Note: the PDK is modified. The flow below ran on IHP SG13G2 with a modified .lib file, in which the cells' delays, pin capacitances and power were randomly rescaled. The results are therefore not those of the original IHP SG13G2. The other PDK files (.lef, .gds, wire RC) are unchanged.

[src/rtl/uart_tx_sched.sv]
// Round-robin scheduler funnelling four byte requesters into one Wishbone UART slave.
// IDLE accepts in 0 cycles; a write holds stb until ack/err/timeout; each byte is followed by a BYTE_CLKS gap.
module uart_tx_sched #(
  parameter int DAT_WIDTH   = 64,
  parameter int BYTE_CLKS   = 8680,
  parameter int ACK_TIMEOUT = 16
) (
  input  logic                 clk_i,
  input  logic                 rst_i,
  input  logic [3:0]           req_valid_i,
  input  logic [31:0]          req_data_i,
  output logic [3:0]           req_ready_o,
  output logic                 uart_stb_o,
  output logic                 uart_we_o,
  output logic [DAT_WIDTH-1:0] uart_dat_o,
  input  logic                 uart_ack_i,
  input  logic                 uart_err_i,
  output logic [1:0]           grant_o,
  output logic                 busy_o,
  output logic [7:0]           err_cnt_o
);

  localparam int GAP_W = ($clog2(BYTE_CLKS + 1) > 32) ? $clog2(BYTE_CLKS + 1) : 32;
  localparam int TMO_W = ($clog2(ACK_TIMEOUT + 1) > 8) ? $clog2(ACK_TIMEOUT + 1) : 8;

  typedef enum logic [1:0] {IDLE, WRITE, GAP} state_t;

  state_t             state_q, state_d;
  logic [1:0]         last_q, last_d;
  logic [1:0]         grant_q, grant_d;
  logic [7:0]         byte_q, byte_d;
  logic [7:0]         err_q, err_d;
  logic [GAP_W-1:0]   gap_q, gap_d;
  logic [TMO_W-1:0]   tmo_q, tmo_d;

  logic [3:0]         win;
  logic [1:0]         win_idx;
  logic [1:0]         rr_idx;
  logic               found;
  logic               accept;

  // Search starts just after the last accepted requester and wraps.
  always_comb begin
    win     = '0;
    win_idx = '0;
    rr_idx  = '0;
    found   = 1'b0;
    for (int i = 1; i <= 4; i++) begin
      rr_idx = last_q + 2'(i);
      if (!found && req_valid_i[rr_idx]) begin
        win[rr_idx] = 1'b1;
        win_idx     = rr_idx;
        found       = 1'b1;
      end
    end
  end

  assign req_ready_o = (state_q == IDLE && !rst_i) ? win : 4'b0000;
  assign accept      = |(req_valid_i & req_ready_o);

  always_comb begin
    state_d = state_q;
    last_d  = last_q;
    grant_d = grant_q;
    byte_d  = byte_q;
    err_d   = err_q;
    gap_d   = gap_q;
    tmo_d   = tmo_q;
    case (state_q)
      IDLE: begin
        if (accept) begin
          byte_d  = req_data_i[{win_idx, 3'b000} +: 8];
          grant_d = win_idx;
          last_d  = win_idx;
          tmo_d   = '0;
          state_d = WRITE;
        end
      end
      WRITE: begin
        tmo_d = tmo_q + 1'b1;
        // An error beats a simultaneous ack; a silent slave is treated as an error.
        if (uart_err_i || (!uart_ack_i && tmo_q == TMO_W'(ACK_TIMEOUT - 1))) begin
          if (err_q != 8'hFF) err_d = err_q + 8'd1;
          gap_d   = '0;
          state_d = GAP;
        end else if (uart_ack_i) begin
          gap_d   = '0;
          state_d = GAP;
        end
      end
      GAP: begin
        gap_d = gap_q + 1'b1;
        if (gap_q == GAP_W'(BYTE_CLKS - 1)) state_d = IDLE;
      end
      default: state_d = IDLE;
    endcase
  end

  always_ff @(posedge clk_i) begin
    if (rst_i) begin
      state_q <= IDLE;
      last_q  <= 2'd3;
      grant_q <= 2'd0;
      byte_q  <= 8'd0;
      err_q   <= 8'd0;
      gap_q   <= '0;
      tmo_q   <= '0;
    end else begin
      state_q <= state_d;
      last_q  <= last_d;
      grant_q <= grant_d;
      byte_q  <= byte_d;
      err_q   <= err_d;
      gap_q   <= gap_d;
      tmo_q   <= tmo_d;
    end
  end

  assign uart_stb_o = (state_q == WRITE);
  assign uart_we_o  = (state_q == WRITE);
  assign uart_dat_o = (state_q == WRITE) ? DAT_WIDTH'(byte_q) : '0;
  assign grant_o    = grant_q;
  assign busy_o     = !rst_i && (state_q != IDLE);
  assign err_cnt_o  = err_q;

endmodule

[config.mk]
export PLATFORM = ihp-sg13g2
export DESIGN_NAME = uart_tx_sched
export DESIGN_NICKNAME = d
export VERILOG_FILES = /design/src/rtl/uart_tx_sched.sv
export SDC_FILE = /design/constraint.sdc
export NUM_CORES = 1
export LEC_CHECK = 0
export ABC_AREA = 0
export BUFFER_PORTS_ARGS = -buffer_cell sg13g2_buf_4
export CORE_UTILIZATION = 50
export CTS_CLUSTER_DIAMETER = 50
export CTS_CLUSTER_SIZE = 5
export DETAILED_ROUTE_END_ITERATION = 8
export HOLD_SLACK_MARGIN = 0.1
export LIB_FILES = /design/modified/sg13g2_stdcell_typ_1p20V_25C.lib
export PLACE_DENSITY = 0.83
export SLEW_MARGIN = 40
export SYNTH_ARGS = -nofsm -noshare
export SYNTH_HDL_FRONTEND = slang
export SYNTH_SLANG_ARGS = --single-unit
[constraint.sdc]
create_clock -name clk_i -period 1.3 [get_ports clk_i]
set_clock_uncertainty 0.15 [all_clocks]
set_input_delay 0.065 -clock clk_i [delete_from_list [all_inputs] [get_ports clk_i]]
set_output_delay 0.065 -clock clk_i [all_outputs]
set_load 0.05 [all_outputs]
[ihp-sg13g2_excerpts/config.mk]
# From ihp-sg13g2/config.mk (excerpt)
# The design's config.mk overrides what is set with ?=.
export DONT_USE_CELLS += \
sg13g2_lgcp_1 \
sg13g2_sighold \
sg13g2_slgcp_1 \
sg13g2_dfrbp_2
export CORE_MARGIN ?= 17.5
export PLACE_DENSITY ?= 0.65
export MIN_ROUTING_LAYER    ?= Metal2
export MAX_ROUTING_LAYER    ?= Metal5
[ihp-sg13g2_excerpts/tech.lef]
# From ihp-sg13g2/lef/sg13g2_tech.lef (excerpt)
LAYER Metal2
  TYPE ROUTING ;
  DIRECTION VERTICAL ;
  PITCH 0.48 ;
  WIDTH 0.20 ;
END Metal2
LAYER Metal3
  TYPE ROUTING ;
  DIRECTION HORIZONTAL ;
  PITCH 0.42 ;
  WIDTH 0.20 ;
END Metal3
LAYER Metal4
  TYPE ROUTING ;
  DIRECTION VERTICAL ;
  PITCH 0.48 ;
  WIDTH 0.20 ;
END Metal4
LAYER Metal5
  TYPE ROUTING ;
  DIRECTION HORIZONTAL ;
  PITCH 0.42 ;
  WIDTH 0.20 ;
END Metal5
# From ihp-sg13g2/lef/sg13g2_stdcell.lef (excerpt)
SITE CoreSite
  CLASS CORE ;
  SIZE 0.48 BY 3.78 ;
END CoreSite
[ihp-sg13g2_excerpts/setRC.tcl]
# From ihp-sg13g2/setRC.tcl (excerpt)
# Resistance in kohm and capacitance in pF, per um of wire. Final timing uses extracted values instead.
set_layer_rc -layer Metal2 -resistance 2.53519E-03 -capacitance 1.69121E-04
set_layer_rc -layer Metal3 -resistance 1.54329E-03 -capacitance 1.82832E-04
set_layer_rc -layer Metal4 -resistance 6.31424E-04 -capacitance 1.66454E-04
set_layer_rc -layer Metal5 -resistance 6.84051E-04 -capacitance 8.57431E-05
set_wire_rc -signal -resistance 2.07259E-03 -capacitance 1.73072E-04
set_wire_rc -clock -resistance 2.48603E-03 -capacitance 1.44812E-04
[ihp-sg13g2_excerpts/modified/cells.lib]
/* modified .lib: these are not the original PDK's values */
/* Excerpt of the modified library that the flow read. Cells: for some kinds of gate, the type with
   the most total area after synthesis. Some cells of the worst setup path after layout are
   included. Delay tables are given for some arcs of that path, cut to the rows and columns near its
   slews and loads. Of an arc's conditions, only those that set its delay on the path are kept. The
   other tables are samples, cut to their first index points. Everything else is left out. */
/* /design/modified/sg13g2_stdcell_typ_1p20V_25C.lib (modified) */
library (sg13g2_stdcell_typ_1p20V_25C) {
  delay_model : table_lookup;
  capacitive_load_unit (1,pf);
  leakage_power_unit : "1pW";
  time_unit : "1ns";
  voltage_unit : "1V";
  nom_voltage : 1.2;
  power_lut_template (POWER_7x7ds1) {
    variable_1 : input_transition_time;
    variable_2 : total_output_net_capacitance;
  }
  lu_table_template (TIMING_DELAY_7x7ds1) {
    variable_1 : input_net_transition;
    variable_2 : total_output_net_capacitance;
  }
  power_lut_template (passive_POWER_7x1ds1) {
    variable_1 : input_transition_time;
  }
  cell (sg13g2_a21oi_1) {
    area : 9.072;
    cell_leakage_power : 195.756;
    pin (Y) {
      direction : "output";
      function : "!((A1*A2)+B1)";
      timing () {
        related_pin : "A2";
        timing_sense : negative_unate;
        timing_type : combinational;
        cell_rise (TIMING_DELAY_7x7ds1) {
          index_1 ("0.0186, 0.0966, 0.174");
          index_2 ("0.0234, 0.039");
          values ( \
            "0.119329, 0.177151", \
            "0.140568, 0.19848", \
            "0.158385, 0.216854" \
          );
        }
      }
    }
    pin (A1) {
      direction : "input";
      capacitance : 0.00310434;
    }
    pin (A2) {
      direction : "input";
      capacitance : 0.00314097;
    }
    pin (B1) {
      direction : "input";
      capacitance : 0.00296464;
    }
  }
  cell (sg13g2_and2_1) {
    area : 9.072;
    cell_leakage_power : 161.004;
    pin (X) {
      direction : "output";
      function : "(A*B)";
      timing () {
        related_pin : "A";
        timing_sense : positive_unate;
        timing_type : combinational;
        cell_rise (TIMING_DELAY_7x7ds1) {
          index_1 ("0.0186, 0.0966");
          index_2 ("0.001, 0.0234");
          values ( \
            "0.0404415, 0.0824", \
            "0.0600772, 0.102629" \
          );
        }
      }
    }
    pin (A) {
      direction : "input";
      capacitance : 0.00302565;
    }
    pin (B) {
      direction : "input";
      capacitance : 0.00301798;
    }
  }
  cell (sg13g2_buf_1) {
    area : 7.2576;
    cell_leakage_power : 189.745;
    pin (X) {
      direction : "output";
      function : "A";
      timing () {
        related_pin : "A";
        timing_sense : positive_unate;
        timing_type : combinational;
        cell_rise (TIMING_DELAY_7x7ds1) {
          index_1 ("0.0966, 0.174, 0.3294, 0.6408");
          index_2 ("0.001, 0.0234");
          values ( \
            "0.0539333, 0.0969982", \
            "0.0674622, 0.111006", \
            "0.0863902, 0.131758", \
            "0.111836, 0.161855" \
          );
        }
      }
      internal_power () {
        related_pin : "A";
        rise_power (POWER_7x7ds1) {
          index_1 ("0.0186, 0.0966");
          index_2 ("0.001, 0.0234, 0.039");
          values ( \
            "0.00394295, 0.00422585, 0.00421858", \
            "0.0037557, 0.00398759, 0.00404058" \
          );
        }
      }
    }
    pin (A) {
      direction : "input";
      capacitance : 0.00217285;
    }
  }
  cell (sg13g2_dfrbpq_1) {
    area : 48.9888;
    cell_leakage_power : 581.988;
    pin (Q) {
      direction : "output";
      function : "IQ";
      timing () {
        related_pin : "CLK";
        timing_sense : non_unate;
        timing_type : rising_edge;
        cell_rise (TIMING_DELAY_7x7ds1) {
          index_1 ("0.0186, 0.0966, 0.174");
          index_2 ("0.001, 0.0234, 0.039");
          values ( \
            "0.112545, 0.15952, 0.190708", \
            "0.139596, 0.186985, 0.218256", \
            "0.158077, 0.20538, 0.236643" \
          );
        }
      }
    }
    pin (CLK) {
      direction : "input";
      capacitance : 0.00382216;
      internal_power () {
        rise_power (passive_POWER_7x1ds1) {
          index_1 ("0.0186, 0.0966");
          values ( \
            "0.00894791, 0.00863501" \
          );
        }
      }
    }
    pin (D) {
      direction : "input";
      capacitance : 0.00195908;
    }
    pin (RESET_B) {
      direction : "input";
      capacitance : 0.00701959;
    }
    ff (IQ,IQN) {
      clear : "RESET_B'";
      clocked_on : "CLK";
      next_state : "D";
    }
  }
  cell (sg13g2_inv_1) {
    area : 5.4432;
    cell_leakage_power : 60.4831;
    pin (Y) {
      direction : "output";
      function : "!(A)";
      timing () {
        related_pin : "A";
        timing_sense : negative_unate;
        timing_type : combinational;
        cell_rise (TIMING_DELAY_7x7ds1) {
          index_1 ("0.0186, 0.0966, 0.174");
          index_2 ("0.001, 0.0234, 0.039");
          values ( \
            "0.0158348, 0.0653706, 0.0986655", \
            "0.0306717, 0.0980818, 0.132703", \
            "0.0380837, 0.123993, 0.162652" \
          );
        }
      }
    }
    pin (A) {
      direction : "input";
      capacitance : 0.00344094;
    }
  }
  cell (sg13g2_mux2_1) {
    area : 18.144;
    cell_leakage_power : 413.85;
    pin (X) {
      direction : "output";
      function : "(!S*A0)+(S*A1)";
      timing () {
        related_pin : "S";
        timing_sense : negative_unate;
        timing_type : combinational;
        when : "(A0 * !A1)";
        cell_fall (TIMING_DELAY_7x7ds1) {
          index_1 ("0.0186, 0.0966, 0.174");
          index_2 ("0.001, 0.0234");
          values ( \
            "0.139993, 0.206731", \
            "0.173712, 0.240377", \
            "0.195199, 0.261745" \
          );
        }
      }
      internal_power () {
        related_pin : "S";
        rise_power (POWER_7x7ds1) {
          index_1 ("0.0186, 0.0966");
          index_2 ("0.001, 0.0234, 0.039");
          values ( \
            "0.00626297, 0.00652559, 0.00654456", \
            "0.00619995, 0.00644924, 0.00648954" \
          );
        }
      }
    }
    pin (A0) {
      direction : "input";
      capacitance : 0.0040318;
    }
    pin (A1) {
      direction : "input";
      capacitance : 0.00418268;
    }
    pin (S) {
      direction : "input";
      capacitance : 0.00732295;
    }
  }
  cell (sg13g2_nand2_1) {
    area : 7.2576;
    cell_leakage_power : 95.0574;
    pin (Y) {
      direction : "output";
      function : "!(A*B)";
    }
    pin (A) {
      direction : "input";
      capacitance : 0.0032611;
    }
    pin (B) {
      direction : "input";
      capacitance : 0.00336528;
    }
  }
  cell (sg13g2_nand3b_1) {
    area : 12.7008;
    pin (Y) {
      direction : "output";
      function : "!(!A_N*B*C)";
      timing () {
        related_pin : "A_N";
        timing_sense : positive_unate;
        timing_type : combinational;
        cell_rise (TIMING_DELAY_7x7ds1) {
          index_1 ("0.0186, 0.0966, 0.174");
          index_2 ("0.001, 0.0234");
          values ( \
            "0.0549079, 0.1195", \
            "0.088347, 0.153572", \
            "0.109583, 0.17525" \
          );
        }
      }
    }
    pin (A_N) {
      direction : "input";
      capacitance : 0.00251149;
    }
    pin (B) {
      direction : "input";
      capacitance : 0.00335959;
    }
    pin (C) {
      direction : "input";
      capacitance : 0.00337852;
    }
  }
  cell (sg13g2_nor2_1) {
    area : 7.2576;
    cell_leakage_power : 73.8019;
    pin (Y) {
      direction : "output";
      function : "!(A+B)";
      timing () {
        related_pin : "A";
        timing_sense : negative_unate;
        timing_type : combinational;
        cell_rise (TIMING_DELAY_7x7ds1) {
          index_1 ("0.0186, 0.0966, 0.174");
          index_2 ("0.001, 0.0234, 0.039");
          values ( \
            "0.0411089, 0.169459, 0.257442", \
            "0.0642984, 0.199959, 0.288239", \
            "0.0768986, 0.226572, 0.315977" \
          );
        }
      }
    }
    pin (A) {
      direction : "input";
      capacitance : 0.00328393;
    }
    pin (B) {
      direction : "input";
      capacitance : 0.00315258;
    }
  }
  cell (sg13g2_o21ai_1) {
    area : 9.072;
    cell_leakage_power : 222.886;
    pin (Y) {
      direction : "output";
      function : "!((A1+A2)*B1)";
      timing () {
        related_pin : "A1";
        timing_sense : negative_unate;
        timing_type : combinational;
        cell_rise (TIMING_DELAY_7x7ds1) {
          index_1 ("0.0186, 0.0966, 0.174");
          index_2 ("0.001, 0.0234");
          values ( \
            "0.0441154, 0.147594", \
            "0.0629299, 0.168981", \
            "0.0751634, 0.187285" \
          );
        }
      }
    }
    pin (A1) {
      direction : "input";
      capacitance : 0.00387728;
    }
    pin (A2) {
      direction : "input";
      capacitance : 0.00384169;
    }
    pin (B1) {
      direction : "input";
      capacitance : 0.00369107;
    }
  }
  cell (sg13g2_or2_1) {
    area : 9.072;
    pin (X) {
      direction : "output";
      function : "(A+B)";
      timing () {
        related_pin : "B";
        timing_sense : positive_unate;
        timing_type : combinational;
        cell_fall (TIMING_DELAY_7x7ds1) {
          index_1 ("0.0186, 0.0966");
          index_2 ("0.001, 0.0234");
          values ( \
            "0.0481691, 0.0844452", \
            "0.0660671, 0.102828" \
          );
        }
      }
    }
    pin (A) {
      direction : "input";
      capacitance : 0.0025675;
    }
    pin (B) {
      direction : "input";
      capacitance : 0.002389;
    }
  }
  cell (sg13g2_or4_1) {
    area : 14.5152;
    cell_leakage_power : 109.216;
    pin (X) {
      direction : "output";
      function : "(A+B+C+D)";
    }
    pin (A) {
      direction : "input";
      capacitance : 0.00269136;
    }
    pin (B) {
      direction : "input";
      capacitance : 0.00259704;
    }
    pin (C) {
      direction : "input";
      capacitance : 0.00256297;
    }
    pin (D) {
      direction : "input";
      capacitance : 0.00247758;
    }
  }
  cell (sg13g2_tiehi) {
    area : 7.2576;
    cell_leakage_power : 103.358;
    pin (L_HI) {
      direction : "output";
      function : "1";
    }
  }
  cell (sg13g2_xnor2_1) {
    area : 14.5152;
    cell_leakage_power : 173.343;
    pin (Y) {
      direction : "output";
      function : "!(A^B)";
      timing () {
        related_pin : "A";
        timing_sense : non_unate;
        timing_type : combinational;
        cell_rise (TIMING_DELAY_7x7ds1) {
          index_1 ("0.0186, 0.0966, 0.174");
          index_2 ("0.001, 0.0234, 0.039");
          values ( \
            "0.0315497, 0.108121, 0.160281", \
            "0.0475239, 0.126778, 0.17915", \
            "0.0574474, 0.142893, 0.195717" \
          );
        }
      }
    }
    pin (A) {
      direction : "input";
      capacitance : 0.00607153;
    }
    pin (B) {
      direction : "input";
      capacitance : 0.00549537;
    }
  }
}
(results with the modified .lib)
# Yosys cells after proc, flatten, opt, wreduce, memory -nomap -nowiden
# Index checks and enable logic that the tools add are counted.
# totals
inputBits	40
reg_bits	62
output_inout_bits	81
wordCells	99
# op_classes
shifts	1
reduce_logical	26
n_mux	39
n_bitwise	4
n_lt_le_gt_ge	8
add_sub_neg	6
n_eq_ne	8
# ops
operator	count
2-to-1 mux 32 bit	2
one-hot mux 32 bit (2 select lines)	1
adder 32 x 1 -> 32 bit (second input constant)	1
equality test 32 x 14 -> 1 bit (second input constant)	1
indexed part select 32 x 6 -> 8 bit	1
2-to-1 mux 4 bit	5
adder 8 x 1 -> 8 bit (second input constant)	2
2-to-1 mux 2 bit	8
2-to-1 mux 8 bit	2
one-hot mux 8 bit (2 select lines)	1
< comparator 2 x 3 -> 1 bit (second input constant)	4
OR 4 bit	3
2-to-1 mux 1 bit	11
logical AND 1 bit	10
binary-select mux 1 bit (select 2 bit)	4
demux 1 bit (select 2 bit)	4
equality test 8 x 4 -> 1 bit (second input constant)	1
greater-or-equal comparator 2 x 1 -> 1 bit (second input constant)	4
!= test 8 bit (second input constant)	1
one-hot mux 2 bit (3 select lines)	1
AND reduction 2 bit	3
AND reduction 3 bit	2
nonzero test 2 bit	3
logical NOT 1 bit	5
other kinds (10)	12

# Logic depth before layout (Yosys ltp)
# depth
ltp_word	18
mapped_depth	9
mapped_depth_nobuf	6

# Worst setup path after synthesis
# OpenSTA, ideal clock, no wires.
# synth_path
path_kind	register to register
from	register gap_q[3]
to	register gap_q[24]
synth_period_minus_slack_ns	1.244
setup_ns	0.085
slack_ns	0.056
n_path_buf	2
t_arrival_ns	1.009
t_required_ns	1.065
stages_incl_launch_ff	8
cell_sequence	dfrbpq_1 -> buf_8 -> nand4_1 -> nor4_2 -> buf_8 -> nand4_1 -> mux2_1 -> o21ai_1
# synth_between
elab_chain_cells	2
# synth_lines
element	line_no	rtl
from (decl)	33	logic [GAP_W-1:0] gap_q, gap_d;
from (signal assigned)	114	gap_q <= gap_d;
adder 32 x 1 -> 32 bit	92	gap_d = gap_q + 1'b1;
one-hot mux 32 bit (2 select lines)	69	case (state_q)
# Every way passes these cells.
# A chain may end at the register's enable or synchronous reset.

# Final worst setup path
# layout_path
from	input uart_err_i
to	register gap_q[31]
# layout_between
elab_chain_cells	3
word_cells_on_any_way	5
cone_classes	eq/ne (1); mux (2); reduce/logical (2)
# layout_lines
element	line_no	rtl
from (decl)	17	input logic uart_err_i,
logical OR 1 bit *	82	if (uart_err_i || (!uart_ack_i && tmo_q == TMO_W'(ACK_TIMEOUT - 1))) begin
2-to-1 mux 32 bit or != test 3 x 1 -> 1 bit (tied branches)	-	
one-hot mux 32 bit (2 select lines) or AND reduction 2 bit (tied branches)	-	
# Mark *: on every way between the ends. The rest lies on a longest branch, timed or not.

# Cells and area after synthesis, for the excerpt's cell types
# synth_cells_by_type
lib_cell	count	total_area_um2
dfrbpq_1	62	3037.3
buf_1	86	624.2
mux2_1	27	489.9
nand2_1	37	268.5
a21oi_1	29	263.1
and2_1	29	263.1
o21ai_1	28	254.0
nor2_1	30	217.7
inv_1	35	190.5
nand3b_1	7	88.9
or4_1	4	58.1
xnor2_1	3	43.5
or2_1	3	27.2
tiehi	1	7.3
types not in the excerpt (20)	144	1859.5
all cells	525	7692.8

# Cell delays on the worst setup path of the routed design
# Loads are pin plus wire capacitance. Wire resistance can move a delay away from a plain table lookup.
# layout_path_start
path_kind	input to register
input_arrival_ns	0.0650
# layout_arcs
lib_cell	pins	edges	wire_delay_in_ns	input_slew_ns	fanout	output_load_pF	arc_delay_ns	out_arrival_ns
dlygate4sd3_1	A to X	fall to fall	0.0001	0.0002	1	0.0099	0.2469	0.3120
buf_4	A to X	fall to fall	0.0002	0.0371	3	0.0136	0.0520	0.3642
or2_1	B to X	fall to fall	0.0002	0.0166	2	0.0066	0.0567	0.4211
dlygate4sd3_1	A to X	fall to fall	0.0000	0.0206	1	0.0046	0.2422	0.6633
a21o_1	B1 to X	fall to fall	0.0000	0.0269	2	0.0079	0.0725	0.7359
a21oi_1	A2 to Y	fall to rise	0.0001	0.0258	8	0.0348	0.1634	0.8994
buf_1	A to X	rise to rise	0.0005	0.1954	2	0.0134	0.0943	0.9941
nand3b_1	A_N to Y	rise to rise	0.0002	0.0432	1	0.0078	0.0850	1.0794
mux2_1	S to X	rise to fall	0.0000	0.0563	1	0.0034	0.1633	1.2427
# layout_capture
t_arrival_ns	1.2427
t_required_ns	1.2632
slack_ns	0.0205

(results with the modified .lib)
==> run_results.csv <==
group,metric,value,unit
worst_setup_path,worstSetupPathType,"input pin to flop",
routing,routed-wl-metal3,6390,µm
routing,via_per_inst,5.57,
sta,max_freq,782,MHz
placed_design,placed_area,0.00901,mm²
power,power_switching,1.24,mW
layout,num_antenna_cells,0,
floorplanning,core-area,0.0149,mm²
power,p_int,3.11,mW
routing,wl_per_cell,23.9,µm
worst_setup_path,cp.arrival,1.24,ns
sta,worst_pin_slew,0.275,ns
layout,stdcell_count,731,
floorplanning,dieHeight,159,µm
power,power_density,420,mW/mm²
worst_setup_path,critPathSlowestCell,"dlygate4sd3_1",
sta,rsz0062_at_grt,"false",
clocking,clock-root-buffer,"buf_4",
global_route,grt_max_degree,17,
power,p_seq_share,50.8,%
routing,drt_iter0_drc,260,
floorplanning,dieWidth,159,µm
worst_setup_path,crit_path_max_fanout,8,
job,drv_cap,0,
worst_setup_path,crit_top_cell,"dlygate4sd3_1",
floorplanning,dieArea,0.0253,mm²
power,clkPwrFrac,29.6,%
floorplanning,rows,32,
placed_design,dp.final_hpwl,12300,µm
sta,whs,0.100,ns
clocking,clkTransAtPathRegs,0.02,ns
global_route,grt_first_pass_wirelength,27100,µm
clocking,insertion_delay,0.20,ns
sta,final-setup-viol-count,0,
layout,fin_area,0.0104,mm²
sta,hold_violations,0,
power,ir_drop,8.40,mV
placed_design,gp_congestion,0.592,
worst_setup_path,path_cells,"dlygate4sd3_1 > buf_4 > or2_1 > dlygate4sd3_1 > a21o_1 > a21oi_1 > buf_1 > nand3b_1 > mux2_1",
global_route,grt_use_total,9.28,%
worst_setup_path,startpoint_type,"input pin",
power,power_frac_comb,19.6,%
layout,layout-drive-gt1-share,13.8,%
outcome,status,"complete, but fails checks",
routing,wl_metal2,10200,µm
routing,drc,0,
sta,drv_fanout,1,
outcome,violations,"fanout limit",
logic_synthesis,yosysWarnings,1,
routing,firstDrtPassIters,4,
worst_setup_path,crit_path_max_incr_delay,0.25,ns
floorplanning,tap_cells,0,
logic_synthesis,synth_ff_type,"dfrbpq_1",
clocking,clk_path_buf_depth,2,
worst_setup_path,critPathRequiredTime,1.26,ns
global_route,grt_overflow,0,
logic_synthesis,yosys.cell_types.count,34,
logic_synthesis,ys_seq_area_share,39.5,%
routing,wl,17500,µm
logic_synthesis,avgSynthCellArea,14.7,µm²
worst_setup_path,critical-path-top-delay-family,"buffers and inverters",
placed_design,post-place-cells,651,
sta,setup_tns,0,ns
floorplanning,start_util,51.6,%
logic_synthesis,syn_inst,525,
clocking,cts_made_buffers,17,
hold_path,hp-class,"flop to flop",
power,netSwitchingFraction,28.5,%
clocking,htree_num_levels,4,
logic_synthesis,syn_area,0.00769,mm²
routing,antenna_left,0,
sta,min_period_over_period,98.4,%
clocking,cts_tree,"done",
logic_synthesis,ys_ff_latch,62,
worst_setup_path,crit_buf_inv,4,
global_route,grt_pass1_vias,4070,
layout,final_nets,771,
power,p_leak,605,nW
sta,layout_min_cycle_time,1.28,ns
floorplanning,io_pins,121,
sta,maxSlewViolCount,0,
clocking,cts_sinks,62,
routing,via_count,4069,
placed_design,port_buffers,64,
global_route,antenna_found_initial,0,
sta,relSlewSlack,89.1,%
routing,routed-wl-metal4,884,µm
layout,syn_to_final_growth,34.9,%
worst_setup_path,cp-end-kind,"flop",
[worst min-delay path: cells and delay by family (launching register included)]
kind,cells,cell delay (ns)
AO/OA/AOI/OAI,1,0.04
buffers and inverters,1,0.04
flip-flops,1,0.14
[layer usage]
| layer | vias to the layer above | part of all wire, % | track usage (%) |
|---|---|---|---|
| Metal2 | 1830 | 58 | 26.3 |
| Metal1 | 2095 | - | - |
| Metal3 | 144 | 37 | 12.0 |
| Metal4 | 0 | 5.1 | 0.657 |
| Metal5 | - | 0 | 0 |
[synth_stat cells, types with 7 or more instances]
cell	instances	area, µm²
a21o_1	15	191
a21oi_1	29	263
a22oi_1	7	75.9
and2_1	29	263
and4_1	9	131
buf_1	86	624
buf_2	8	72.6
dfrbpq_1	62	3040
inv_1	35	191
mux2_1	27	490
mux4_1	8	305
nand2_1	37	269
nand3_1	24	218
nand3b_1	7	88.9
nand4_1	15	163
nor2_1	30	218
nor2b_1	10	90.7
nor3_1	14	127
nor4_1	9	98.0
o21ai_1	28	254
[power by group through the flow]
| stage | Combinational (mW) | Clock (mW) | Sequential, mW |
|---|---|---|---|
| CTS | 0.814 | 1.31 | 2.21 |
| detailed placement | 0.745 | 0 | 2.22 |
| floorplan | 0.586 | 0 | 2.22 |
| finish | 0.852 | 1.29 | 2.21 |
| global placement | 0.730 | 0 | 2.22 |
| global route | 0.906 | 1.39 | 2.22 |
[layout by cell type, fill, tap and decap left out]
cell           netlist  final
a21o_1              15     15
a21oi_1             29     28
a21oi_2              0      1
a221oi_1             4      4
a22oi_1              7      7
and2_1              29     29
and3_1               3      3
and4_1               9      9
buf_1               86     42
buf_2                8      9
buf_4                0     68
buf_8                6     18
dfrbpq_1            62     62
dlygate4sd3_1        0     53
inv_1               35     34
inv_2                0      1
mux2_1              27     27
mux4_1               8      8
nand2_1             37     37
nand2b_1             3      3
nand3_1             24     24
nand3b_1             7      7
nand4_1             15     15
nor2_1              30     30
nor2b_1             10     10
nor3_1              14     14
nor3_2               1      1
nor4_1               9      8
nor4_2               1      2
o21ai_1             28     28
or2_1                3      3
or2_2                1      1
or3_1                3      3
or4_1                4      4
tiehi                1     62
tielo                1     56
xnor2_1              3      3
xor2_1               2      2
[final cells by class]
type	instances	area, µm²
clock buffer	19	421
fill	687	4540
inverter	35	192
multi-input combinational	326	3630
sequential	62	3040
tie	118	856
timing repair buffer	171	2240
[logic make-up (layout without fill, tap and decap cells)]
family          Yosys count  count (layout)  share of synthesized area [%]
xor+xnor                  5               5                          0.943
mux                      35              35                           10.3
flops                    62              62                           39.5
buf+inv                 135             225                           13.4
compound gates           83              83                           10.9
simple gates            203             203                           24.7
other cells               2             118                          0.189
[flip-flops by register name, summed over array words and instances (netlist names)]
name and count:
gap_q 32, err_cnt_o 8, last_q 2, tmo_q 8, grant_o 2, byte_q 8, state_q 2
[what timing repair did]
action,4_1_cts,5_1_grt
setup endpoints to repair,0,9
hold buffers,53,0
resized for setup,0,5
endpoints found under the hold margin,41,0
setup buffers,0,8
[final timing paths]
| check | startpoint | endpoint | slack, ns | cells after the start |
|---|---|---|---|---|
| min reg2reg | gap_q[21] | gap_q[21] | 0.10 | 2 |
| max reg2reg | last_q[1] | grant_o[0] | 0.06 | 6 |
| min | gap_q[21] | gap_q[21] | 0.10 | 2 |
| max | uart_err_i | gap_q[31] | 0.02 | 9 |
[stage by stage]
step / setup slack, ns / total power [mW] / util (%)
detailed placement: 0.0748 / 2.97 / 60.4
global route: 0.00813 / 4.52 / 69.6
floorplan: 0.0558 / 2.80 / -
global placement: 0.108 / 2.95 / 60.4
CTS: 0.0518 / 4.33 / 69.0
finish: 0.0205 / 4.36 / 69.6
Power figures use the tool's default switching activity.
